--- src/rtl/col_parity_ctrl.sv ---
// col_parity_ctrl: Moore sequencer that walks all slices once per run, driving the
// slice counter, the previous-line register load and the memory read/write strobes.
module col_parity_ctrl #(
    parameter int NUM_SLICES = 64,
    parameter int CNT_W      = 7,
    parameter int ADDR_W     = 6
) (
    input  logic              clk,
    input  logic              rst,
    input  logic              start,
    input  logic [CNT_W-1:0]  cnt_value,
    output logic              cnt_en,
    output logic              cnt_rst,
    output logic              inreg_en,
    output logic              rd_en,
    output logic [ADDR_W-1:0] rd_addr,
    output logic              wr_en,
    output logic [ADDR_W-1:0] wr_addr,
    output logic              busy,
    output logic              done
);
    typedef enum logic [2:0] {IDLE, PRELOAD, CAPTURE, READ, CALC, DONE} state_t;
    localparam logic [CNT_W-1:0]  LAST_CNT  = CNT_W'(NUM_SLICES - 1);
    localparam logic [ADDR_W-1:0] LAST_ADDR = ADDR_W'(NUM_SLICES - 1);
    state_t state_q, state_d;
    always_ff @(posedge clk or posedge rst) begin
        if (rst) state_q <= IDLE;
        else     state_q <= state_d;
    end
    // Termination compares the full counter, so a wider counter cannot wrap the address.
    always_comb begin
        state_d = state_q;
        unique case (state_q)
            IDLE:    state_d = start ? PRELOAD : IDLE;
            PRELOAD: state_d = CAPTURE;
            CAPTURE: state_d = READ;
            READ:    state_d = CALC;
            CALC:    state_d = (cnt_value == LAST_CNT) ? DONE : READ;
            DONE:    state_d = IDLE;
            default: state_d = IDLE;
        endcase
        cnt_rst  = (state_q == IDLE) || (state_q == PRELOAD);
        cnt_en   = state_q == CALC;
        inreg_en = (state_q == CAPTURE) || (state_q == CALC);
        rd_en    = (state_q == PRELOAD) || (state_q == READ);
        rd_addr  = (state_q == PRELOAD) ? LAST_ADDR :
                   (state_q == READ)    ? cnt_value[ADDR_W-1:0] : '0;
        wr_en    = state_q == CALC;
        wr_addr  = (state_q == CALC) ? cnt_value[ADDR_W-1:0] : '0;
        busy     = state_q != IDLE;
        done     = state_q == DONE;
    end
endmodule
--- config.mk ---
export PLATFORM = ihp-sg13g2
export DESIGN_NAME = col_parity_ctrl
export DESIGN_NICKNAME = d
export VERILOG_FILES = /design/src/rtl/col_parity_ctrl.sv
export SDC_FILE = /design/constraint.sdc
export NUM_CORES = 1
export LEC_CHECK = 0
export BUFFER_PORTS_ARGS = -buffer_cell sg13g2_buf_2
export CORE_AREA = 30 30 93 96
export CTS_CLUSTER_DIAMETER = 120
export DETAILED_ROUTE_END_ITERATION = 8
export DIE_AREA = 0 0 123 126
export PLACE_DENSITY = 0.44
export SLEW_MARGIN = 20
export SYNTH_ARGS = -nofsm -noshare
export SYNTH_HDL_FRONTEND = slang
export SYNTH_SLANG_ARGS = --single-unit
--- constraint.sdc ---
create_clock -name clk -period 2 [get_ports clk]
set_input_delay 0.1 -clock clk [delete_from_list [all_inputs] [get_ports clk]]
set_output_delay 0.1 -clock clk [all_outputs]
set_load 0.02 [all_outputs]
==> impl_summary.log, run 1 <==
INFO  metric cts-hold-fix-buffers = 0
INFO  metric detailedPlacementHpwl = approximately 1900 um
INFO  metric worst-path-stages = 4
INFO  metric grt_overflow_total = 0
INFO  metric nNetsFinal = about 90
INFO  metric timing_worst_setup_path_type = reg2out
INFO  metric setup.worst_path.start_class = register
INFO  metric yosys_most_used_dff = dfrbpq_1
INFO  metric synth_top_area_frac = 0.281
INFO  metric reg_top3 = state_q (3)
INFO  metric h-tree-depth = 1
INFO  metric count_of_distinct_cell_types_in_the_synthesized_netlist = 18
INFO  metric drcViolationCount = 0
INFO  metric yosysTopAreaCell = dfrbpq_1
INFO  metric mapped_cells = 46
INFO  metric critical_path.cell_chain = nor2b_2 > nand2b_2 > nor2_1 > buf_2
INFO  metric clkSinkCount = 3
INFO  metric yosys.area_share.simple = 0.372
INFO  metric worstMarginPinSlew = roughly 0.15 ns
INFO  metric detail-route-antenna-nets = 0
INFO  metric chipWidth = around 120 um
INFO  metric synth_comb_area_leader = simple AND/OR/NAND/NOR gates
INFO  metric r2r_start = state_q[1]
INFO  metric synth_compound_area_frac = 0.181
INFO  metric part_of_the_yosys_area_used_for_sequential_elements = 0.281
INFO  metric final_min_period_over_clock_period = 0.499
INFO  metric grt.total_usage = 0.0189
INFO  metric vdd_drop_max = 1.60 mV
INFO  metric cts-resized-gates = 0
INFO  metric run_status = finished clean
INFO  metric antenna_found_initial = 0
INFO  metric clk-insertion-delay-late = about 0.13 ns
INFO  metric ios = 29
INFO  metric clockRootBuffer = buf_2
INFO  metric via_count = 382
INFO  metric postCtsSetupBuffers = 0
INFO  metric startpoint = state_q[2]
INFO  metric ys_ff_latch = 3
INFO  metric synth.cells.most_frequent = a21oi_1 (8), inv_1 (8), nor2_1 (7), dfrbpq_1 (3), nand2b_1 (3)
INFO  metric post_dp_cell_area = 769 um2
INFO  metric post_route_cells_drive_above_1_share = 0.455
INFO  metric grt_pass1_wl = between 3000 and 4000 um
INFO  metric critical_path.endpoint_type = output pin
INFO  metric detail_route.first_pass.iterations = 4
INFO  metric tapcell.inserted = 0
INFO  metric mappedNetlistArea = 523 um2
INFO  metric min_from = start
INFO  metric setup-tns-final = 0 ns
INFO  metric fanout_violations = 0
INFO  metric layout_min_cycle_time = 0.998 ns
INFO  metric synth_warnings = 1
INFO  metric leakagePower = between 200 and 250 nW
INFO  metric layout-area-overhead-vs-synth = 53.5%
INFO  metric pwr_density_cell = slightly above 700 nW/um2
INFO  metric routed_via_density = approximately 5.0
INFO  metric place.gp.congestion = 0.590
INFO  metric slew-limit-headroom = 0.939
INFO  metric min-delay-path-class = in2reg
INFO  metric clk_path_buf_depth = 2
INFO  metric r2r_cells = 4
INFO  metric finalInstanceArea = roughly 800 um2
INFO  metric die_outline_area = 15500 um2
INFO  metric final-setup-viol-count = 0
INFO  metric syn-mean-instance-area = 11.4 um2
INFO  metric initial_utilization = 0.130
INFO  metric hold_viol = 0
INFO  metric cpMaxStageDelayCell = dfrbpq_1
INFO  metric timing.critical_path.fanout_max = 8
INFO  metric finalMaxSlewViolations = 0
INFO  metric timing.critical_path.max_delay_family = simple AND/OR/NAND/NOR gates
INFO  metric muxShareOfSynthArea = 0.0347
INFO  metric clock_tree_from_tritoncts = built
INFO  metric port-buffer-count = 28
INFO  metric grt_max_degree = 9
INFO  metric critPathRequiredTime = between 1.5 and 2 ns
INFO  metric cp.buffers_inverters = 1
INFO  metric drt_iter0_drc = 16
INFO  metric hold-path-cell-count = 3
INFO  metric clkTransAtPathRegs = 0.03 ns
INFO  metric area_of_the_core = about 4000 um2
INFO  metric grt_setup_unrepaired = false
INFO  metric yosys-top-cells-area = dfrbpq_1 (28%), a21oi_1 (14%), nor2_1 (9.7%)
INFO  metric worst_clock_skew = approximately 0.00044 ns
INFO  metric synth_fp_nets = 56
INFO  metric die-height = between 100 and 150 um
INFO  metric cap_violations = 0
INFO  metric antenna_cells_inserted = 0
INFO  metric finalWirelength = between 2000 and 2500 um
INFO  metric cp_slowest_stage_delay = between 0.2 and 0.25 ns
INFO  metric grt_pass1_vias = between 400 and 500
INFO  metric top_register = state_q
INFO  metric critical_path_arrival = about 0.90 ns
INFO  metric synth_xor_xnor_area_share = 0
INFO  metric largest_reg_flops = 3
INFO  metric number_of_buffers_created_by_cts = 3
INFO  metric max_clock_freq = roughly 1000 MHz
INFO  metric drt-wirelength-per-cell = 27.5 um
INFO  metric placement_rows = 17
-- cells in the final DEF (no fill, tap or decap), types with 2 or more instances in the layout --
master / Yosys / layout
nand2_1: 2 / 2
nor2b_1: 2 / 2
nand2b_2: 2 / 2
dfrbpq_1: 3 / 3
nor2_1: 7 / 7
nand2b_1: 3 / 3
a21oi_1: 8 / 8
buf_2: 0 / 31
inv_1: 8 / 9
-- metal layers --
metal	vias to the layer above	part of all wire	GRT usage	wire length (um)
Metal1	208	-	-	-
Metal2	170	0.40	0.0323	838
Metal3	4	0.59	0.0416	1260
Metal4	0	0.010	0	22
Metal5	-	0	0	0
-- path summary, 6_finish.rpt --
path / to / slack [ns]
worst max-delay path: wr_addr[2] / 1.00
worst min-delay path: state_q[0] / 0.16
worst max register to register: state_q[1] / 1.14
worst min register to register: state_q[0] / 0.41
max in group asynchronous: state_q[0] / 1.77
min in group asynchronous: state_q[2] / 0.21
-- tightest hold or removal path: cells and delay by family --
family	cells	cell delay [ns]
buffers and inverters	1	0.05
and+or+nand+nor	2	0.07
-- metrics by stage --
| step | power [W] | hold slack [ns] | worst slack [ns] | utilization | instances |
|---|---|---|---|---|---|
| 2_1_floorplan | 0.000377 | 0.222 | 1.25 | - | 46 |
| 3_3_place_gp | 0.000530 | 0.293 | 1.15 | 0.192 | 73 |
| 3_5_place_dp | 0.000536 | 0.297 | 1.14 | 0.192 | 73 |
| 4_1_cts | 0.000587 | 0.158 | 0.991 | 0.200 | 77 |
| 5_1_grt | 0.000624 | 0.163 | 0.913 | 0.200 | 77 |
| 6_report | 0.000575 | 0.159 | 1.00 | 0.200 | 77 |
-- logic make-up (layout without fill, tap and decap cells) --
family | after synthesis | count (layout)
buffers and inverters | 11 | 42
DFF | 3 | 3
muxes | 1 | 1
AOI/OAI and AO/OA | 10 | 10
and+or+nand+nor | 21 | 21
-- power breakdown --
group / total, W / internal (W) / switching [W]
Clock: 0.0000494 / 0.0000307 / 0.0000186
Combinational: 0.000370 / 0.000157 / 0.000213
Sequential: 0.000155 / 0.000124 / 0.0000316
Total: 0.000575 / 0.000311 / 0.000263
-- layout make-up --
| cell class | count | area, um2 |
|---|---|---|
| fillers | 305 | 3210 |
| clock inverters | 1 | 5.44 |
| clock buffers | 3 | 27.2 |
| inverters | 9 | 54.4 |
| repair buffers | 29 | 261 |
| multi-input cells | 32 | 307 |
| flip-flops and latches | 3 | 147 |
No activity file was read; power rests on OpenSTA's default activity.
==> run 2: changes to the inputs <==
- PLACE_DENSITY: 0.44 -> 0.45
- clock period: 2 -> 0.9 ns (I/O delays scaled with it)
==> run 2 against run 1 <==
Compared with the run above: die area did not move; cell count rose by 6.5%; first-iteration DRC count fell by 56%; critical path depth did not move; largest power group unchanged.
==> impl_summary.log, run 2 (synthesis gave the netlist of run 1 again) <==
INFO  metric cpMaxStageDelayCell = dfrbpq_2
INFO  metric clk-insertion-delay-late = 0.14 ns (about the same)
INFO  metric power.total = 0.00138 W (+140%)
INFO  metric slew-limit-headroom = 0.943 (+0.00351)
INFO  metric timing.critical_path.max_delay_family = simple AND/OR/NAND/NOR gates
INFO  metric die-height = 126 um (unchanged)
INFO  metric layout_min_cycle_time = around 0.86 ns
INFO  metric cap_violations = 0 (unchanged)
INFO  metric antenna_found_initial = 0 (unchanged)
INFO  metric setup.worst_path.start_class = register
INFO  metric initial_utilization = 0.130 (unchanged)
INFO  metric final_min_period_over_clock_period = 0.953
INFO  metric cp.buffers_inverters = 1 (unchanged)
INFO  metric area_of_the_core = 4010 um2 (unchanged)
INFO  metric layout.cells.most_common = buf_2
INFO  metric port-buffer-count = 28 (unchanged)
INFO  metric routed_via_density = 4.79 (-3.4%)
INFO  metric placement_rows = 17 (unchanged)
INFO  metric hold_viol = 0 (unchanged)
INFO  metric antenna_cells_inserted = 0 (unchanged)
INFO  metric chipWidth = 123 um (unchanged)
INFO  metric worst_clock_skew = 0.00449 ns (+0.00405 ns)
INFO  metric clkTransAtPathRegs = 0.03 ns (about the same)
INFO  metric place.gp.congestion = 0.591 (+0.14%)
INFO  metric critical_path_arrival = 0.81 ns (-0.09 ns)
INFO  metric vdd_drop_max = 7.18 mV (+350%)
INFO  metric detailedPlace.worstSlack = 0.114 ns (-1.03 ns)
INFO  metric largest_reg_flops = 3 (unchanged)
INFO  metric finalWirelength = 2140 um (+0.76%)
INFO  metric timing.critical_path.fanout_max = 8 (unchanged)
INFO  metric layout-area-overhead-vs-synth = 71.2%
INFO  metric max_clock_freq = approximately 1200 MHz
INFO  metric pwr_density_cell = 1550 nW/um2 (+120%)
INFO  metric swShare = 0.443 (-0.0150)
INFO  metric internal_power_of_the_cells = 0.000769 W (+150%)
INFO  metric detail_route.first_pass.iterations = 3 (-1)
INFO  metric leakagePower = 198 nW (-1.8%)
INFO  metric cts-hold-fix-buffers = 0 (unchanged)
INFO  metric setup-tns-final = 0 ns (unchanged)
INFO  metric final-setup-viol-count = 0 (unchanged)
INFO  metric critPathRequiredTime = 0.85 ns (-1.05 ns)
INFO  metric grt.total_usage = 0.0184 (-0.000515)
INFO  metric drt-wirelength-per-cell = 26.0 um (-5.4%)
INFO  metric fanout_violations = 0 (unchanged)
INFO  metric timing_worst_setup_path_type = reg2out
INFO  metric grt_setup_unrepaired = true
INFO  metric total_switching_power = 0.000613 W (+130%)
INFO  metric nNetsFinal = 93 (+5.7%)
INFO  metric detail-route-antenna-nets = 0 (unchanged)
INFO  metric fin_worst_hold_slack = 0.103 ns (-0.0563 ns)
INFO  metric worstMarginPinSlew = 0.144 ns (-0.00880 ns)
INFO  metric power_frac_seq = 0.253 (-0.017)
INFO  metric tapcell.inserted = 0 (unchanged)
INFO  metric h-tree-depth = 1 (unchanged)
INFO  metric die_outline_area = 15500 um2 (unchanged)
INFO  metric clkSinkCount = 3 (unchanged)
INFO  metric top_register = state_q
INFO  metric clock_tree_from_tritoncts = built
INFO  metric p_comb_frac = 0.665 (+0.021)
INFO  metric clockRootBuffer = buf_2
INFO  metric number_of_buffers_created_by_cts = 3 (unchanged)
INFO  metric final_cells = 82 (+6.5%)
INFO  metric reg_top3 = state_q (3)
INFO  metric finalWorstSetupSlack = 0.0421 ns (-0.960 ns)
INFO  metric grt_pass1_wl = 2860 um (-5.7%)
INFO  metric finalMaxSlewViolations = 0 (unchanged)
INFO  metric dp.cells = 73 (unchanged)
INFO  metric drt_iter0_drc = 7 (-9)
INFO  metric critical_path.cell_chain = nor2b_2 > nand2b_2 > nor2_1 > buf_2
INFO  metric run_status = finished clean
INFO  metric grt_max_degree = 9 (unchanged)
INFO  metric via_count = 393 (+2.9%)
INFO  metric critical_path.endpoint_type = output pin
INFO  metric min-delay-path-class = in2reg
INFO  metric detailedPlacementHpwl = 1810 um (-3.4%)
INFO  metric drcViolationCount = 0 (unchanged)
INFO  metric grt_overflow_total = 0 (unchanged)
INFO  metric grt_pass1_vias = 398 (-5.7%)
INFO  metric post_route_cells_drive_above_1_share = 0.463 (+0.00887)
INFO  metric mostFrequentLayoutCells = buf_2 (29), inv_1 (9), a21oi_1 (8)
INFO  metric power.clock.fraction = 0.082 (-0.004)
INFO  metric cp_slowest_stage_delay = 0.20 ns (-0.04 ns)
INFO  metric ios = 29 (unchanged)
INFO  metric clk_path_buf_depth = 2 (unchanged)
==> run 2: changes by cell type in the layout (fill, tap and decap cells not counted) <==
cell      change
buf_1         +4
buf_2         -2
buf_8         +3
dfrbpq_1      -2
dfrbpq_2      +2
inv_4         -1
inv_8         +1
==> run 2: path summary, 6_finish.rpt <==
| kind | cells past startpoint | end | slack, ns | start |
|---|---|---|---|---|
| min in group asynchronous | 2 | state_q[1] | 0.15 | rst |
| max reg2reg | 5 | state_q[1] | 0.09 | state_q[2] |
| max in group asynchronous | 2 | state_q[0] | 0.72 | rst |
| min reg2reg | 2 | state_q[0] | 0.37 | state_q[2] |
| max | 4 | wr_addr[2] | 0.04 | state_q[2] |
| min | 3 | state_q[0] | 0.10 | start |
==> run 2: power groups by stage <==
stage	logic (W)	registers (W)	clock network, W
finish	0.000919	0.000350	0.000113
global route	0.00100	0.000362	0.000131
CTS	0.000837	0.000352	0.000115
detailed placement	0.000833	0.000350	0
global placement	0.000833	0.000346	0
floorplan	0.000513	0.000323	0
==> run 2: layer usage <==
layer / track usage / routed length [um] / share of wire
Metal5: 0 / 0 / 0
Metal4: 0 / 5 / 0.0023
Metal2: 0.0296 / 845 / 0.40
Metal3: 0.0419 / 1290 / 0.60
==> run 2: repair_timing <==
item                                    4_1_cts  5_1_grt
pin swaps                                     0        0
endpoints found under the setup margin        6       13
setup buffers                                 0        5
gates resized for setup                       1        6
==> run 2: through the flow <==
| step | area (um2) | utilization |
|---|---|---|
| finish | 894 | 0.223 |
| global route | 894 | 0.223 |
| CTS | 804 | 0.200 |
| detailed placement | 769 | 0.192 |
| global placement | 769 | 0.192 |
| floorplan | 523 | - |
==> run 2: tightest hold or removal path: stages <==
cell,delay [ns]
buf_2,0.05
nor3_1,0.03
nor2b_1,0.05
==> run 2: final cells by class <==
class,count,area (um2)
Multi-Input combinational cell,32,307
Clock inverter,1,5.44
Fill cell,300,3120
Timing Repair Buffer,34,343
Sequential cell,3,151
Clock buffer,3,27.2
Inverter,9,61.7
==> run 3: changes to the inputs <==
- RECOVER_POWER: default -> 100
==> run 3 against run 2 <==
Compared with the run above: sequential cell count stayed put; utilization barely moved; hold slack unchanged; critical endpoint unchanged.
==> impl_summary.log, run 3 (synthesis gave the netlist of run 1 again) <==
INFO  metric run_status = finished clean
INFO  metric critical_path_arrival = 0.81 ns (about the same)
INFO  metric layout-area-overhead-vs-synth = 70.8%
INFO  metric grt_setup_unrepaired = true
INFO  metric place.gp.congestion = 0.591 (unchanged)
INFO  metric final_core_utilization = 0.223 (-0.000453)
INFO  metric clk-insertion-delay-late = 0.14 ns (about the same)
INFO  metric finalMaxSlewViolations = 0 (unchanged)
INFO  metric p_comb_frac = 0.663 (-0.002)
INFO  metric hold-path-cell-count = 3 (unchanged)
INFO  metric setup-tns-final = 0 ns (unchanged)
INFO  metric clockRootBuffer = buf_2
INFO  metric top_register = state_q
INFO  metric finalWirelength = 2130 um (-0.19%)
INFO  metric internal_power_of_the_cells = 0.000764 W (-0.75%)
INFO  metric largest_reg_flops = 3 (unchanged)
INFO  metric power_frac_seq = 0.254 (about the same)
INFO  metric slew-limit-headroom = 0.943 (about the same)
INFO  metric clkSinkCount = 3 (unchanged)
INFO  metric placement_rows = 17 (unchanged)
INFO  metric area_of_the_core = 4010 um2 (unchanged)
INFO  metric fanout_violations = 0 (unchanged)
INFO  metric grt.total_usage = 0.0184 (unchanged)
INFO  metric critical_path.endpoint_type = output pin
INFO  metric die_outline_area = 15500 um2 (unchanged)
INFO  metric max_clock_freq = 1170 MHz (about the same)
INFO  metric finalInstanceArea = 893 um2 (-0.20%)
INFO  metric critical_path.cell_chain = nor2b_2 > nand2b_2 > nor2_1 > buf_2
INFO  metric min_to = state_q[0]
INFO  metric clk_path_buf_depth = 2 (unchanged)
INFO  metric power.clock.fraction = 0.082 (about the same)
INFO  metric final-setup-viol-count = 0 (unchanged)
INFO  metric cp_slowest_stage_delay = 0.20 ns (about the same)
INFO  metric power.total = 0.00138 W (-0.47%)
INFO  metric critPathRequiredTime = 0.85 ns (about the same)
INFO  metric setup.worst_path.start_class = register
INFO  metric r2r_cells = 5 (unchanged)
INFO  metric initial_utilization = 0.130 (unchanged)
INFO  metric drt-wirelength-per-cell = 26.0 um (-0.19%)
INFO  metric n_fill_cell = 301 (+0.33%)
INFO  metric via_count = 394 (+0.25%)
INFO  metric post_dp_cell_area = 769 um2 (unchanged)
INFO  metric antenna_cells_inserted = 0 (unchanged)
INFO  metric min-delay-path-class = in2reg
INFO  metric pwr_density_cell = 1540 nW/um2 (-0.26%)
INFO  metric drcViolationCount = 0 (unchanged)
INFO  metric worstMarginPinSlew = 0.144 ns (-0.00000143 ns)
INFO  metric cap_violations = 0 (unchanged)
INFO  metric grt_overflow_total = 0 (unchanged)
INFO  metric timing_worst_setup_path_type = reg2out
INFO  metric detailedPlace.worstSlack = 0.114 ns (unchanged)
INFO  metric ios = 29 (unchanged)
INFO  metric routed_via_density = 4.80 (+0.25%)
INFO  metric layout_min_cycle_time = 0.858 ns (+0.0000151 ns)
INFO  metric tapcell.inserted = 0 (unchanged)
INFO  metric post_route_cells_drive_above_1_share = 0.451 (-0.0122)
INFO  metric reg_top3 = state_q (3)
INFO  metric vdd_drop_max = 7.18 mV (about the same)
INFO  metric timing.critical_path.fanout_max = 8 (unchanged)
INFO  metric leakagePower = 198 nW (about the same)
INFO  metric grt_pass1_vias = 398 (unchanged)
INFO  metric cpMaxStageDelayCell = dfrbpq_2
INFO  metric detail-route-antenna-nets = 0 (unchanged)
INFO  metric clkTransAtPathRegs = 0.03 ns (about the same)
INFO  metric antenna_found_initial = 0 (unchanged)
INFO  metric r2r_end = state_q[1]
INFO  metric h-tree-depth = 1 (unchanged)
INFO  metric r2r_start = state_q[2]
INFO  metric final_min_period_over_clock_period = 0.953 (about the same)
INFO  metric worst_clock_skew = 0.00449 ns (unchanged)
INFO  metric chipWidth = 123 um (unchanged)
INFO  metric detail_route.first_pass.iterations = 3 (unchanged)
INFO  metric mostFrequentLayoutCells = buf_2 (28), inv_1 (9), a21oi_1 (8)
INFO  metric port-buffer-count = 28 (unchanged)
INFO  metric total_switching_power = 0.000612 W (-0.11%)
INFO  metric swShare = 0.445 (+0.00160)
INFO  metric die-height = 126 um (unchanged)
INFO  metric min_from = start
INFO  metric number_of_buffers_created_by_cts = 3 (unchanged)
INFO  metric layout.cells.most_common = buf_2
INFO  metric detailedPlacementHpwl = 1810 um (unchanged)
INFO  metric timing.reg2reg.setup_slack = 0.09 ns (about the same)
INFO  metric nNetsFinal = 93 (unchanged)
INFO  metric drt_iter0_drc = 6 (-1)
INFO  metric grt_max_degree = 9 (unchanged)
INFO  metric clock_tree_from_tritoncts = built
INFO  metric hold_viol = 0 (unchanged)
INFO  metric finalWorstSetupSlack = 0.0420 ns (-0.0000151 ns)
INFO  metric grt_pass1_wl = 2860 um (unchanged)
run 3: cell types whose count changed in the layout (fill, tap and decap cells not counted):
cell and delta:
buf_1 +1, buf_2 -1
run 3: what timing repair did:
item,in CTS,in global routing
pin swaps,0,0
endpoints found under the setup margin,6,13
hold buffers,0,0
endpoints found under the hold margin,0,0
setup buffers,0,5
gates resized for setup,1,6
run 3: final cells by class:
cell class                      instances  area (um2)  area share
Multi-Input combinational cell         32         307       0.343
Inverter                                9        61.7      0.0691
Timing Repair Buffer                   34         341       0.382
Clock inverter                          1        5.44     0.00610
Clock buffer                            3        27.2      0.0305
Sequential cell                         3         151       0.169
run 3: routing by layer:
metal,GRT usage,vias up,routed length (um)
Metal1,-,216,-
Metal2,0.0296,176,841
Metal3,0.0419,2,1290
Metal4,0,0,5
Metal5,0,-,0
run 3: power by group through the flow:
stage | Combinational [W] | Clock [W] | Sequential (W)
finish | 0.000913 | 0.000113 | 0.000350
global route | 0.000993 | 0.000131 | 0.000362
CTS | 0.000837 | 0.000115 | 0.000352
detailed placement | 0.000833 | 0 | 0.000350
global placement | 0.000833 | 0 | 0.000346
floorplan | 0.000513 | 0 | 0.000323
run 3: critical path, delay by kind of cell, from the launching register on:
family / cells / cell delay (ns)
and+or+nand+nor: 3 / 0.35
DFF: 1 / 0.20
buffers and inverters: 1 / 0.12
run 3: worst max-delay path by stage:
stage	startpoint	end	slack (ns)
finish	state_q[2]	wr_addr[2]	0.04
global route	state_q[2]	wr_addr[3]	-0.02
CTS	state_q[2]	wr_addr[2]	0.01
detailed placement	state_q[2]	state_q[1]	0.11
global placement	state_q[2]	state_q[2]	0.14
floorplan	state_q[2]	state_q[1]	0.17
run 3: metrics by stage:
| stage | cells | hold slack, ns |
|---|---|---|
| final | 82 | 0.103 |
| after global routing | 82 | 0.115 |
| after CTS | 77 | 0.0985 |
| after detailed placement | 73 | 0.240 |
| after global placement | 73 | 0.239 |
| after floorplan | 46 | 0.167 |
